--- src/rtl/sw_diff_pkg.sv ---
// Shared types and constants for the difference-score decoder.
// Delta legality helper is kept here so producers and consumers agree on it.
package sw_diff_pkg;

  typedef enum logic [1:0] {
    IDLE  = 2'd0,
    RUN   = 2'd1,
    FLUSH = 2'd2
  } state_t;

  localparam int DELTA_W   = 4;
  localparam int DELTA_MIN = -6;
  localparam int DELTA_MAX = 7;

  // -8 and -7 are encodable in 4 bits but never produced by the cell array
  function automatic logic is_illegal_delta(input logic [DELTA_W-1:0] d);
    return ($signed(d) < DELTA_MIN);
  endfunction

endpackage

--- src/rtl/sw_diff_sat_add.sv ---
// Signed add of a sign-extended delta onto a SCORE_W accumulator.
// Purely combinational; clamps to the SCORE_W range and flags the clamp.
module sw_diff_sat_add
  import sw_diff_pkg::*;
#(
  parameter int SCORE_W = 16
) (
  input  logic [SCORE_W-1:0] acc,
  input  logic [DELTA_W-1:0] delta,
  output logic [SCORE_W-1:0] sum,
  output logic               sat
);

  logic [SCORE_W:0] wide;

  always_comb begin
    wide = {acc[SCORE_W-1], acc} + {{(SCORE_W+1-DELTA_W){delta[DELTA_W-1]}}, delta};
    sat  = (wide[SCORE_W] != wide[SCORE_W-1]);
    sum  = wide[SCORE_W-1:0];
    // the extra top bit holds the true sign and picks the clamp direction
    if (sat) begin
      sum = wide[SCORE_W] ? {1'b1, {(SCORE_W-1){1'b0}}} : {1'b0, {(SCORE_W-1){1'b1}}};
    end
  end

endmodule

--- src/rtl/sw_diff_decoder.sv ---
// Rebuilds absolute Smith-Waterman scores from a signed delta stream, one score/cycle, 1-cycle latency.
// Single output register with pass-through ready; optional row-max tracking under SW_DIFF_DECODER_MAXTRACK_EN.
module sw_diff_decoder
  import sw_diff_pkg::*;
#(
  parameter int SCORE_W = 16,
  parameter int COL_W   = 10
) (
  input  logic               clk,
  input  logic               rst_n,
  input  logic               start,
  input  logic [SCORE_W-1:0] anchor,
  input  logic               in_valid,
  output logic               in_ready,
  input  logic [DELTA_W-1:0] in_delta,
  input  logic               in_last,
  output logic               out_valid,
  input  logic               out_ready,
  output logic [SCORE_W-1:0] out_score,
  output logic [COL_W-1:0]   out_col,
  output logic               out_last,
  output logic               busy,
  output logic               done,
  output logic [SCORE_W-1:0] max_score,
  output logic [COL_W-1:0]   max_col,
  output logic               ovf,
  output logic               err
);

  state_t             state, state_nxt;
  logic [SCORE_W-1:0] acc;
  logic [SCORE_W-1:0] sum;
  logic               sat;
  logic [COL_W-1:0]   col;
  logic [COL_W-1:0]   col_nxt;
  logic               col_full;
  logic               accept;
  logic               handoff;
  logic               row_load;

  sw_diff_sat_add #(.SCORE_W(SCORE_W)) u_add (
    .acc   (acc),
    .delta (in_delta),
    .sum   (sum),
    .sat   (sat)
  );

  assign col_full = &col;
  assign col_nxt  = col_full ? col : col + 1'b1;
  assign handoff  = out_valid && out_ready;
  assign accept   = in_valid && in_ready;
  assign row_load = (state == IDLE) && start;
  assign busy     = (state != IDLE);

  always_ff @(posedge clk) begin
    if (!rst_n) state <= IDLE;
    else        state <= state_nxt;
  end

  always_comb begin
    state_nxt = state;
    in_ready  = 1'b0;
    done      = 1'b0;
    case (state)
      IDLE: begin
        if (start) state_nxt = RUN;
      end
      RUN: begin
        in_ready = !out_valid || out_ready;
        if (in_valid && in_ready && in_last) state_nxt = FLUSH;
      end
      FLUSH: begin
        if (out_valid && out_ready) begin
          done      = 1'b1;
          state_nxt = IDLE;
        end
      end
      default: state_nxt = IDLE;
    endcase
  end

  always_ff @(posedge clk) begin
    if (!rst_n) begin
      acc       <= '0;
      col       <= '0;
      out_valid <= 1'b0;
      out_score <= '0;
      out_col   <= '0;
      out_last  <= 1'b0;
      ovf       <= 1'b0;
      err       <= 1'b0;
    end else begin
      if (row_load) begin
        acc <= anchor;
        col <= '0;
        ovf <= 1'b0;
        err <= 1'b0;
      end
      if (accept) begin
        acc       <= sum;
        col       <= col_nxt;
        out_score <= sum;
        out_col   <= col_nxt;
        out_last  <= in_last;
        out_valid <= 1'b1;
        ovf       <= ovf | sat | col_full;
        // illegal deltas are still accumulated at face value
        err       <= err | is_illegal_delta(in_delta);
      end else if (handoff) begin
        out_valid <= 1'b0;
      end
    end
  end

`ifdef SW_DIFF_DECODER_MAXTRACK_EN
  logic [SCORE_W-1:0] max_q;
  logic [COL_W-1:0]   max_col_q;

  // strict compare keeps the first column on ties
  always_ff @(posedge clk) begin
    if (!rst_n) begin
      max_q     <= '0;
      max_col_q <= '0;
    end else if (row_load) begin
      max_q     <= anchor;
      max_col_q <= '0;
    end else if (accept && ($signed(sum) > $signed(max_q))) begin
      max_q     <= sum;
      max_col_q <= col_nxt;
    end
  end

  assign max_score = max_q;
  assign max_col   = max_col_q;
`else
  assign max_score = '0;
  assign max_col   = '0;
`endif

endmodule

--- config.mk ---
export PLATFORM = asap7
export DESIGN_NAME = sw_diff_decoder
export DESIGN_NICKNAME = d
export VERILOG_FILES = /design/src/rtl/sw_diff_pkg.sv /design/src/rtl/sw_diff_sat_add.sv /design/src/rtl/sw_diff_decoder.sv
export SDC_FILE = /design/constraint.sdc
export NUM_CORES = 1
export LEC_CHECK = 0
export BUFFER_PORTS_ARGS = -buffer_cell BUFx4_ASAP7_75t_R
export CORE_UTILIZATION = 35
export CORNER = BC
export CTS_CLUSTER_DIAMETER = 20
export DETAILED_ROUTE_END_ITERATION = 8
export PLACE_DENSITY = 0.61
export SYNTH_ARGS = -nofsm -noshare
export SYNTH_HDL_FRONTEND = slang
export SYNTH_HIERARCHICAL = 1
export SYNTH_MINIMUM_KEEP_SIZE = 0
export SYNTH_SLANG_ARGS = --single-unit
--- constraint.sdc ---
# times in ps, capacitances in fF
create_clock -name clk -period 455 [get_ports clk]
set_input_delay 68.25 -clock clk [delete_from_list [all_inputs] [get_ports clk]]
set_output_delay 68.25 -clock clk [all_outputs]
set_load 1 [all_outputs]
## Word level (Yosys, flattened, before mapping)

Cells that the tools add are included.

| word-level totals | value |
|---|---|
| register bits after elaboration | 58 |
| input port bits | 26 |
| logic and storage cells | 53 |

| operators by class | value |
|---|---|
| reductions and logical operators | 13 |
| bitwise operators | 3 |
| $lt $le $gt $ge | 1 |
| equality and inequality tests | 6 |
| mux-type cells | 19 |
| $add $sub $neg | 2 |

Operators with widths:

| kind | count |
|---|---|
| 2-to-1 mux 16 bit | 4 |
| 2-to-1 mux 10 bit | 3 |
| adder 16 x 4 -> 17 bit | 1 |
| adder 10 x 1 -> 10 bit (second input constant) | 1 |
| AND reduction 10 bit | 1 |
| 2-to-1 mux 1 bit | 8 |
| 2-to-1 mux 2 bit | 3 |
| != test 2 bit (second input constant) | 3 |
| case mux 2 bit (3 select lines) | 1 |
| nonzero test 2 bit | 3 |
| logical AND 1 bit | 5 |
| less-than comparator 4 bit (second input constant) | 1 |
| bitwise OR 1 bit | 3 |
| AND reduction 3 bit | 1 |
| == test 2 x 1 -> 1 bit (second input constant) | 1 |
| == test 2 bit (second input constant) | 1 |
| zero test 2 bit | 1 |
| zero test 1 bit | 1 |
| logical OR 1 bit | 1 |
| != test 1 bit | 1 |

## Depth between registers and ports, before layout

Gate-level depths: netlist of run 1.

| logic depth | value |
|---|---|
| depth in word-level cells | 6 |
| gate-level depth with buffers | 18 |

## Cells and area by module

The synthesis of run 1 kept the hierarchy.

By module, submodules not included:

| module | instances | seq. area each (µm²) | cells an instance | area an instance (µm²) |
|---|---|---|---|---|
| sw_diff_decoder | 1 | 16.913 | 341 | 41.276 |
| sw_diff_sat_add | 1 | 0.000 | 149 | 15.834 |

## Least setup slack after synthesis of run 1

Ideal clock, no wire load.

| timing | value |
|---|---|
| path kind | input to register |
| from | input in_delta[2] |
| to | register acc[12] |
| path buffers | 1 |
| library setup time | 15.1 ps |
| arrival | 381.9 ps |
| slack | 58.0 ps |
| cell stages on the path | 15 |
| cell sequence | OR2x2 -> OA211x2 -> OA21x2 -> AO21x2 -> OR4x1 -> AO21x1 -> OA21x2 -> FAx1 -> BUFx2 -> NOR2x1 -> NOR2x1 -> OA211x2 -> AOI221x1 -> OA21x2 -> OA21x2 |

| on the way | value |
|---|---|
| cells in the longest elaborated chain, start to end | 4 |
| elaborated cells on any way between the ends | 5 |

Ends and longest elaborated chain:

| item | RTL line | text |
|---|---|---|
| from (decl) | sw_diff_decoder.sv:15 | `input logic [DELTA_W-1:0] in_delta,` |
| adder 16 x 4 -> 17 bit (*) | sw_diff_sat_add.sv:17 | `wide = {acc[SCORE_W-1], acc} + {{(SCORE_W+1-DELTA_W){delta[DELTA_W-1]}}, delta};` |
| 2-to-1 mux 16 bit or != test 1 bit (tied branches) | sw_diff_sat_add.sv:22, sw_diff_sat_add.sv:18 |  |
| 2-to-1 mux 16 bit (*) | sw_diff_sat_add.sv:21 | `if (sat) begin` |
| net sum[12] | sw_diff_decoder.sv:32 | `logic [SCORE_W-1:0] sum;` |
| 2-to-1 mux 16 bit (*) | sw_diff_decoder.sv:99 | `if (accept) begin` |
| to (signal assigned) | sw_diff_decoder.sv:94 | `acc <= anchor;` |
| to (signal assigned) | sw_diff_decoder.sv:100 | `acc <= sum;` |
| to (decl) | sw_diff_decoder.sv:31 | `logic [SCORE_W-1:0] acc;` |

Mark *: on every way through the listed nets, which the timed path passes. The rest lies on a longest branch.
A chain may end at the register's enable or synchronous reset.

## Worst setup path in the final report of run 1

| timing | value |
|---|---|
| from | register acc[1] |
| to | register acc[5] |

| on the way | value |
|---|---|
| cells in the longest elaborated chain, start to end | 4 |
| elaborated cells on any way between the ends | 5 |

Ends and longest elaborated chain:

| item | RTL line |
|---|---|
| adder 16 x 4 -> 17 bit (*) | sw_diff_sat_add.sv:17 |
| 2-to-1 mux 16 bit or != test 1 bit (tied branches) | sw_diff_sat_add.sv:22, sw_diff_sat_add.sv:18 |
| 2-to-1 mux 16 bit (*) | sw_diff_sat_add.sv:21 |
| net sum[5] | sw_diff_decoder.sv:32 |
| 2-to-1 mux 16 bit (*) | sw_diff_decoder.sv:99 |

Marks and branches as above.

==> summary.md, run 1 <==
| Metric | Value |
|---|---|
| Outcome | `finished, final reports clean` |
| Netlist Area Pre-Place | `57.1 um^2` |
| Vias/cell | `6.58` |
| Final period util | `93.7%` |
| Commonest non-fill, non-tap cells in the layout | `OA21x2, INVx1, BUFx4, DFFHQNx1, AO21x1` |
| Area Growth Syn to Fin | `12.3%` |
| Post-route insts no fill | `627` |
| Full die area | `218 um^2` |
| CTS tree | `done` |
| Largest net degree at the start of global routing | `41` |
| Flops & latches, synth | `58` |
| R2r endpoint | `acc[5]` |
| Inst Count DP | `613` |
| Synth cell types | `45` |
| Worst-path fanout max | `12` |
| CP endpoint kind | `flip-flop` |
| Inserted Clock Buffers | `9` |
| Syn Area/Cell | `0.117 um^2` |
| Post-DP HPWL | `822 um` |
| RePlAce Congestion | `0.553` |
| Tot Pwr | `568 uW` |
| IO Count | `85` |
| Post-layout nets | `558` |
| Fin. max-slew vios | `0` |
| Fin worst setup slack | `28.6 ps` |
| VDD IR max | `0.00152 V` |
| Critical R2R Launch | `acc[1]` |
| Fill cell count | `839` |
| Most common cell after layout, fill and taps aside | `OA21x2` |
| Post-DRT Antenna Nets | `0` |
| DP Area | `62.6 um^2` |
| WP data required | `494 ps` |
| Worst skew pair latency | `47 ps` |
| Final Critical Period | `426 ps` |
| Reg clk slew, reported paths | `15 ps` |
| Worst hold path type | `reg2reg` |
| Detailed-route via count | `4,127` |
| Static Leak | `42.6 nW` |
| Finished Cell Area | `64.1 um^2` |
| Worst Hold Launch | `err` |
| Post-Route Skew | `3.09 ps` |
| Gr usage total | `6.72%` |
| First-pass GRT wire length | `1840 um` |
| Vias in the first global route | `3,893` |
| DR pass1 iterations | `4` |
| Setup violators final | `0` |
| Chip width | `14.8 um` |
| Gate Count Post-Synth | `490` |
| Post-cts resize count | `0` |
| Startpoint types | `flip-flop` |
| Dpl ws | `-6.33 ps` |
| Ys async rst share | `0%` |
| Final Util | `39.6%` |
| R2R depth | `13` |
| Post-synthesis sequential area ratio | `29.6%` |
| Worst Tran Pin Value | `171 ps` |
| Setup bufs post-CTS | `0` |
| Hold Buf Count CTS | `0` |
| # DRC | `0` |
| Core ar. | `162 um^2` |
| Clk buf depth | `2` |
| Die H | `14.8 um` |
| RSZ-0062 raised after global routing | `false` |
| Iter 0 DRT Violations | `72` |
| Setup TNS | `0 ps` |
| Pwr dens | `8860 nW/um^2` |
| Hold path cells | `1` |
| H-tree Lvls | `3` |
| Routed WL per cell | `1.83 um` |
| Ant diodes | `0` |
| Hold Slack | `38.8 ps` |
| MaxCap Viol Count | `0` |
| Rows | `47` |
| Top FF cell, synth | `DFFHQNx1` |
| YS warnings | `33` |
| Sum of routed wire length over all layers | `1150 um` |
| Layout cell share with drive strength beyond 1 | `45.6%` |
| Max_slew headroom | `46.6%` |
| Max Clk Rate | `2350 MHz` |
| Clk sinks | `58` |
| PortBufs | `58` |
| Final Hold Vio Count | `0` |
| Global route overflow | `0` |
| R2r setup slk | `29 ps` |
| Initial Util | `35.3%` |
| Hold endpoint | `err` |
| Clock Tree Root | `BUFx4` |
| Critical path class | `reg2reg` |
| Worst EP arrival | `465 ps` |
-- Yosys cell counts (all sizes together), types with 3 or more instances --
cell | number | share of area [%]
XOR2 | 5 | 1.4
OR2 | 15 | 2.5
OR3 | 13 | 2.0
DFFHQN | 58 | 30
BUF | 60 | 8.3
AOI21 | 4 | 0.82
OA211 | 15 | 3.1
OR5 | 3 | 0.61
AO21 | 45 | 7.0
NAND2 | 11 | 1.7
NAND3 | 3 | 0.84
XNOR2 | 21 | 5.9
AND3 | 8 | 1.3
OAI21 | 9 | 1.8
OR4 | 9 | 1.7
AND2 | 22 | 3.4
OA21 | 74 | 13
AO32 | 5 | 1.0
AND5 | 3 | 0.61
INV | 72 | 5.5
AND4 | 9 | 1.6
NOR2 | 11 | 1.7
-- critical path, stage by stage, from the launching register on --
cell	delay [ps]
DFFHQNx1	37
INVx1	17
AO221x1	26
OA211x2	33
OA21x2	19
AO21x2	24
OR4x1	28
AO21x1	15
OA21x2	14
FAx1	80
NAND2x1	63
OA21x2	25
OA21x2	17
OA21x2	16
-- per-layer routing --
| metal | routed length [um] | vias up | global-route usage [%] |
|---|---|---|---|
| M2 | 421 | 2188 | 13.7 |
| M6 | 0 | 0 | 0 |
| M1 | - | 1665 | - |
| M7 | 0 | - | 0 |
| M4 | 90 | 64 | 2.58 |
| M3 | 571 | 210 | 13.5 |
| M5 | 67 | 0 | 3.11 |
-- cells by family after synthesis --
family,after synthesis,share of synthesized area (%)
compound gates,161,29.7
buf+inv,132,13.9
simple gates,108,18.1
flops,58,29.6
xor+xnor,26,7.38
fa+ha+maj,4,1.17
other cells,1,0.0766
-- where the power goes --
| part | switching, mW | total (mW) | internal, mW | leakage (nW) |
|---|---|---|---|---|
| Combinational | 0.0943 | 0.208 | 0.114 | 32.0 |
| Sequential | 0.00534 | 0.216 | 0.211 | 9.47 |
| Clock | 0.0721 | 0.144 | 0.0720 | 1.14 |
| Total | 0.172 | 0.568 | 0.396 | 42.6 |
-- flip-flops by register name, indices dropped and copies added, names as in the netlist --
signal and count:
acc 16, err 1, out_valid 1, state 2, out_col 10, ovf 1
out_last 1, out_score 16, col 10
-- final cells by class --
class                   instances  area (um^2)  share of cell area (%)
multi-input cells             299         32.2                    50.3
inverters                      72         3.16                    4.94
tie cells                      26         1.14                    1.77
repair buffers                 64         6.44                    10.1
flip-flops and latches         58         16.9                    26.4
well taps                      94         2.74                    4.28
clock inverters                 2        0.146                   0.227
clock buffers                  12         1.34                    2.09
-- worst max-delay path by stage --
stage	start	endpoint	slack (ps)	depth (start not counted)
floorplan	in_delta[2]	acc[12]	58	15
global placement	in_delta[2]	out_score[2]	-2	13
detailed placement	in_delta[2]	out_score[5]	-6	13
CTS	acc[1]	acc[5]	30	13
global route	acc[1]	acc[5]	16	13
finish	acc[1]	acc[5]	29	13
Power figures use the tool's default switching activity.
==> run 2: changes to the inputs <==
--- a/config.mk
+++ b/config.mk
@@ -6,11 +6,11 @@
 export NUM_CORES = 1
 export LEC_CHECK = 0
 export BUFFER_PORTS_ARGS = -buffer_cell BUFx4_ASAP7_75t_R
-export CORE_UTILIZATION = 35
+export CORE_UTILIZATION = 52
 export CORNER = BC
 export CTS_CLUSTER_DIAMETER = 20
 export DETAILED_ROUTE_END_ITERATION = 8
-export PLACE_DENSITY = 0.61
+export PLACE_DENSITY = 0.82
 export SYNTH_ARGS = -nofsm -noshare
 export SYNTH_HDL_FRONTEND = slang
 export SYNTH_HIERARCHICAL = 1
==> constraint.sdc (replaced) <==
# times in ps, capacitances in fF
create_clock -name clk -period 455 [get_ports clk]
set_input_delay 22.75 -clock clk [delete_from_list [all_inputs] [get_ports clk]]
set_output_delay 22.75 -clock clk [all_outputs]
set_load 1 [all_outputs]
==> run 2 against run 1 <==
Compared with the run above: die area down 29%; non-clock buffer count is 1 lower; wire length shrank 3.6%; first-iteration DRC count grew 130%; critical path type unchanged.
==> summary.md, run 2 (synthesized netlist as in run 1, its figures left out) <==
| Metric | Value |
|---|---|
| Outcome | `finished, final reports clean` |
| Critical Path, Cell by Cell | `INVx1 > AO221x1 > OA211x2 > OA21x2 > AO21x2 > OR4x1 > AO21x1 > OA21x2 > FAx1 > BUFx3 > NAND2x1 > OA21x2 > OA21x2 > OA21x2` |
| Full die area | `156 um^2 (-29%)` |
| Largest net degree at the start of global routing | `41 (unchanged)` |
| Worst skew pair latency | `46 ps (about the same)` |
| R2R depth | `14 (+1)` |
| R2r setup slk | `59 ps (+30 ps)` |
| Fin. max-slew vios | `0 (unchanged)` |
| Hold Slack | `2.61 ps (-36.2 ps)` |
| CP endpoint kind | `flip-flop` |
| Post-layout nets | `557 (-0.18%)` |
| Crit-path most repeated cell | `OA21x2` |
| WP data required | `491 ps (-2 ps)` |
| Layout cell share with drive strength beyond 1 | `45.6% (unchanged)` |
| RSZ-0062 raised after global routing | `false` |
| RePlAce Congestion | `0.526 (-4.8%)` |
| Sum of routed wire length over all layers | `1110 um (-3.6%)` |
| Startpoint types | `flip-flop` |
| R2r endpoint | `out_score[7]` |
| Pwr dens | `9640 nW/um^2 (+8.8%)` |
| CTS tree | `done` |
| Die H | `12.5 um (-16%)` |
| CP max stage delay | `45 ps (-36 ps)` |
| Gr usage total | `8.83% (+2.1 points)` |
| Worst Tran Pin Value | `178 ps (+6.80 ps)` |
| Area Growth Syn to Fin | `12.4%` |
| VDD IR max | `0.00447 V (+190%)` |
| Final period util | `87.0% (-6.7 points)` |
| Clk buf depth | `2 (unchanged)` |
| First-pass GRT wire length | `1790 um (-2.7%)` |
| MaxCap Viol Count | `0 (unchanged)` |
| Vias in the first global route | `4,067 (+4.5%)` |
| Commonest non-fill, non-tap cells in the layout | `OA21x2, INVx1, DFFHQNx1, BUFx4, AO21x1` |
| Fill cell count | `595 (-29%)` |
| Post-DP HPWL | `800 um (-2.7%)` |
| Max_slew headroom | `44.4% (-2.1 points)` |
| Inst Count DP | `593 (-3.3%)` |
| Final Hold Vio Count | `0 (unchanged)` |
| Post-DRT Antenna Nets | `0 (unchanged)` |
| Static Leak | `43.3 nW (+1.6%)` |
| H-tree Lvls | `3 (unchanged)` |
| Critical R2R Launch | `acc[1]` |
| # DRC | `0 (unchanged)` |
| Post-Route Skew | `3.89 ps (+0.804 ps)` |
| IO Count | `85 (unchanged)` |
| Detailed-route via count | `4,241 (+2.8%)` |
| Max Clk Rate | `2530 MHz (+7.7%)` |
| Critical path class | `reg2reg` |
| Reg clk slew, reported paths | `24 ps (+9 ps)` |
| CP startpoint | `acc[1]` |
| CP endpoint | `out_score[7]` |
| Most common cell after layout, fill and taps aside | `OA21x2` |
| Rows | `38 (-19%)` |
| Worst hold path type | `in2reg` |
| Chip width | `12.5 um (-16%)` |
| Worst EP arrival | `432 ps (-33 ps)` |
| Initial Util | `53.4% (+18 points)` |
| DR pass1 iterations | `4 (unchanged)` |
| Vias/cell | `6.96 (+5.8%)` |
| PortBufs | `58 (unchanged)` |
| Clk sinks | `58 (unchanged)` |
| Inserted Clock Buffers | `9 (unchanged)` |
| Slowest CP cell | `FAx1` |
| Iter 0 DRT Violations | `167 (+130%)` |
| Setup violators final | `0 (unchanged)` |
| Core ar. | `107 um^2 (-34%)` |
| Ant diodes | `0 (unchanged)` |
| Leading registers by flop count | `acc (16), out_score (16)` |
| Clock Tree Root | `BUFx2` |
| Setup TNS | `0 ps (unchanged)` |
| Worst-path fanout max | `12 (unchanged)` |
| Final Critical Period | `396 ps (-30.4 ps)` |
| Global route overflow | `0 (unchanged)` |
| Post-route insts no fill | `609 (-2.9%)` |
| Routed WL per cell | `1.82 um (-0.71%)` |
[run 2: cell count changes in the layout (fill, tap and decap cells not counted)]
cell | previous run | this run
BUFx2 | 1 | 10
BUFx4 | 67 | 58
BUFx24 | 0 | 2
BUFx3 | 6 | 4
BUFx12 | 1 | 2
INVx3 | 2 | 1
[run 2: cell type report]
type                    count  area (um^2)  area share, %
clock buffers              14         2.11           3.29
clock inverters             1       0.0729          0.114
inverters                  72         3.16           4.93
multi-input cells         299         32.2           50.2
flip-flops and latches     58         16.9           26.4
well taps                  76         2.22           3.45
tie cells                  26         1.14           1.77
repair buffers             63         6.34           9.88
[run 2: worst max-delay path, delay by kind of cell, from the launching register on]
family / cells / cell delay [ps]
compound gates: 9 / 188
fa+ha+maj: 1 / 45
buf+inv: 2 / 46
flops: 1 / 39
simple gates: 2 / 63
[run 2: metal layers]
metal / track usage (%) / vias to the layer above / routed length [um]
M6: 0 / 0 / 0
M3: 17.7 / 269 / 542
M4: 2.67 / 68 / 107
M5: 4.01 / 0 / 58
M2: 18.8 / 2241 / 402
M7: 0 / - / 0
M1: - / 1663 / -
[run 2: what timing repair did]
action | CTS | global route
resized for setup | 0 | 0
hold buffers | 1 | 0
setup buffers | 0 | 0
hold endpoints to repair | 1 | 0
endpoints found under the setup margin | 0 | 0
[run 2: how the worst min path moves through the flow]
stage | cells after the start | start | to
after floorplan | 2 | in_delta[2] | err
after global placement | 1 | err | err
after detailed placement | 1 | err | err
after CTS | 3 | in_delta[2] | err
after global routing | 3 | in_delta[2] | err
final | 3 | in_delta[2] | err
[run 2: power breakdown]
group / internal [mW] / switching [mW]
Sequential: 0.209 / 0.00547
Combinational: 0.113 / 0.0943
Clock: 0.120 / 0.0760
[run 2: through the flow]
stage                     area [um^2]  utilization (%)  worst slack (ps)  total power, mW
after floorplan                  58.2                -              73.5            0.404
after global placement           61.9             57.9              62.0            0.427
after detailed placement         61.9             57.9              53.1            0.429
after CTS                        64.2             60.0              62.9            0.619
after global routing             64.2             60.0              49.0            0.635
final                            64.2             60.0              59.0            0.619
==> run 3: changes to the inputs <==
--- a/config.mk
+++ b/config.mk
@@ -6,11 +6,13 @@
 export NUM_CORES = 1
 export LEC_CHECK = 0
 export BUFFER_PORTS_ARGS = -buffer_cell BUFx4_ASAP7_75t_R
-export CORE_UTILIZATION = 52
+export CORE_ASPECT_RATIO = 1.2
+export CORE_UTILIZATION = 57
 export CORNER = BC
 export CTS_CLUSTER_DIAMETER = 20
 export DETAILED_ROUTE_END_ITERATION = 8
-export PLACE_DENSITY = 0.82
+export PLACE_DENSITY = 0.88
+export RECOVER_POWER = 25
 export SYNTH_ARGS = -nofsm -noshare
 export SYNTH_HDL_FRONTEND = slang
 export SYNTH_HIERARCHICAL = 1
==> run 3 against run 2 <==
Compared with the run above: via count decreased by 0.57%; global-route usage increased by 0.92 points; critical path depth increased by 2; wire length increased by 0.90%; sequential power about the same; design area increased by 0.55%; worst hold slack improved by 0.14 ps; non-clock buffer count increased by 8; largest cell class unchanged.
==> summary.md, run 3 (synthesized netlist as in run 1, its figures left out) <==
| Metric | Value |
|---|---|
| Outcome | `finished, final reports clean` |
| Top Layer Used | `M5` |
| Setup TNS | `0 ps (unchanged)` |
| Final Hold Vio Count | `0 (unchanged)` |
| Critical path class | `reg2reg` |
| WP data required | `493 ps (about the same)` |
| PortBufs | `58 (unchanged)` |
| Final period util | `93.2% (+6.2 points)` |
| Max Clk Rate | `2360 MHz (-6.7%)` |
| R2r endpoint | `out_score[12]` |
| Area Growth Syn to Fin | `13.0%` |
| Global route overflow | `0 (unchanged)` |
| M4 WL | `100 um (-6.5%)` |
| M2 WL | `375 um (-6.7%)` |
| Post-layout nets | `565 (+1.4%)` |
| Slowest CP cell | `FAx1` |
| Leading registers by flop count | `acc (16), out_score (16)` |
| Worst EP arrival | `462 ps (+30 ps)` |
| Hold Slack | `2.75 ps (+0.142 ps)` |
| Full die area | `144 um^2 (-7.3%)` |
| Worst Tran Pin Value | `177 ps (-0.703 ps)` |
| MaxCap Viol Count | `0 (unchanged)` |
| Largest net degree at the start of global routing | `41 (unchanged)` |
| CTS tree | `done` |
| Iter 0 DRT Violations | `119 (-29%)` |
| Max_slew headroom | `44.7% (+0.22 points)` |
| Critical R2R Launch | `acc[2]` |
| Routed WL per cell | `1.80 um (-1.0%)` |
| Inserted Clock Buffers | `9 (unchanged)` |
| Rows | `40 (+5.3%)` |
| Initial Util | `58.3% (+4.9 points)` |
| Hold path cells | `3 (unchanged)` |
| Final Util | `65.9% (+5.8 points)` |
| Core ar. | `98.0 um^2 (-8.4%)` |
| Vias in the first global route | `4,051 (-0.39%)` |
| Cell family with the largest share of critical-path delay | `compound AO/OA/AOI/OAI gates` |
| Clk sinks | `58 (unchanged)` |
| Post-DRT Antenna Nets | `0 (unchanged)` |
| Crit-path most repeated cell | `OA21x2` |
| Most common cell after layout, fill and taps aside | `OA21x2` |
| Worst-path fanout max | `6 (-6)` |
| H-tree Lvls | `3 (unchanged)` |
| Startpoint types | `flip-flop` |
| CP max stage delay | `73 ps (+28 ps)` |
| Tot Pwr | `589 uW (-4.8%)` |
| Setup violators final | `0 (unchanged)` |
| R2r setup slk | `31 ps (-28 ps)` |
| Final Critical Period | `424 ps (+28.3 ps)` |
| Fin. max-slew vios | `0 (unchanged)` |
| Vias/cell | `6.79 (-2.5%)` |
| RePlAce Congestion | `0.527 (+0.25%)` |
| Ant diodes | `0 (unchanged)` |
| Post-DP HPWL | `805 um (+0.52%)` |
| Post-Route Skew | `2.81 ps (-1.09 ps)` |
| Die H | `13.0 um (+3.9%)` |
| Static Leak | `43.3 nW (+0.14%)` |
| Clk buf depth | `2 (unchanged)` |
| R2R depth | `16 (+2)` |
| DR pass1 iterations | `4 (unchanged)` |
| # DRC | `0 (unchanged)` |
| Detailed-route via count | `4,217 (-0.57%)` |
| Worst Hold Launch | `in_delta[2]` |
| IO Count | `85 (unchanged)` |
| RSZ-0062 raised after global routing | `false` |
| First-pass GRT wire length | `1810 um (+1.3%)` |
| VDD IR max | `0.00274 V (-39%)` |
| Critical Path, Cell by Cell | `INVx1 > OR2x2 > OA211x2 > OA21x2 > AO21x2 > OR4x1 > AO21x1 > OA21x2 > FAx1 > BUFx3 > NOR2x1 > NOR2x1 > OA211x2 > AOI221x1 > OA21x2 > OA21x2` |
| Worst skew pair latency | `46 ps (about the same)` |
| Commonest non-fill, non-tap cells in the layout | `OA21x2, INVx1, BUFx4, DFFHQNx1, AO21x1` |
| Hold endpoint | `err` |
| Layout cell share with drive strength beyond 1 | `46.4% (+0.80 points)` |
| CP endpoint kind | `flip-flop` |
| DR WL M3 | `588 um (+8.5%)` |
| Sum of routed wire length over all layers | `1120 um (+0.90%)` |
| Pwr dens | `9130 nW/um^2 (-5.3%)` |
| Worst hold path type | `in2reg` |
| Gr usage total | `9.75% (+0.92 points)` |
| Clock Tree Root | `BUFx4` |
| Chip width | `11.1 um (-11%)` |
| WP buf/inv | `2 (unchanged)` |
| Reg clk slew, reported paths | `15 ps (-9 ps)` |
## run 3: cell count changes in the layout (fill, tap and decap cells not counted), sizes merged
cell,delta
BUF,+8
## run 3: area by class of cell
type | count | area [um^2]
Multi-Input combinational cell | 299 | 32.2
Sequential cell | 58 | 16.9
Inverter | 72 | 3.16
Timing Repair Buffer | 71 | 7.04
Tap cell | 80 | 2.33
Tie cell | 26 | 1.14
Clock inverter | 1 | 0.0729
Fill cell | 533 | 33.4
Clock buffer | 14 | 1.65
## run 3: repair_timing
| item | CTS | global route |
|---|---|---|
| setup endpoints to repair | 26 | 0 |
| gates resized for setup | 0 | 0 |
| hold buffers | 0 | 1 |
| setup buffers | 2 | 0 |
| endpoints found under the hold margin | 0 | 1 |
## run 3: how the worst max path moves through the flow
stage	startpoint	to	slack [ps]	cells after the start
global route	acc[0]	out_score[12]	20	16
CTS	acc[1]	out_score[12]	37	16
floorplan	acc[1]	acc[12]	74	16
finish	acc[2]	out_score[12]	31	16
detailed placement	acc[1]	out_score[8]	-27	13
global placement	acc[1]	out_score[14]	-18	13
## run 3: power by group
group | total (mW) | switching (mW) | internal, mW | leakage (nW)
clock network | 0.159 | 0.0711 | 0.0883 | 1.36
registers | 0.216 | 0.00544 | 0.211 | 9.47
logic | 0.213 | 0.0964 | 0.117 | 32.5
## run 3: metrics by stage
step,worst slack (ps),cells,cell area [um^2]
floorplan,73.5,515,58.2
global placement,-18.1,603,62.6
detailed placement,-26.9,603,62.6
CTS,36.8,620,64.5
global route,20.0,621,64.5
finish,30.7,621,64.5
## run 3: per-layer routing
metal  track usage [%]  vias to the layer above
M7                   0                        -
M6                   0                        0
M5                4.07                        0
M4                3.30                       64
M3                20.8                      255
M2                19.3                     2219
M1                   -                     1679
## run 3: worst register-to-register path, delay by kind of cell (launching register included)
family	cells	stage delay, ps
adders and majority gates	1	73
buffers and inverters	2	41
and+or+nand+nor	4	78
AOI/OAI and AO/OA	9	188
DFF	1	37
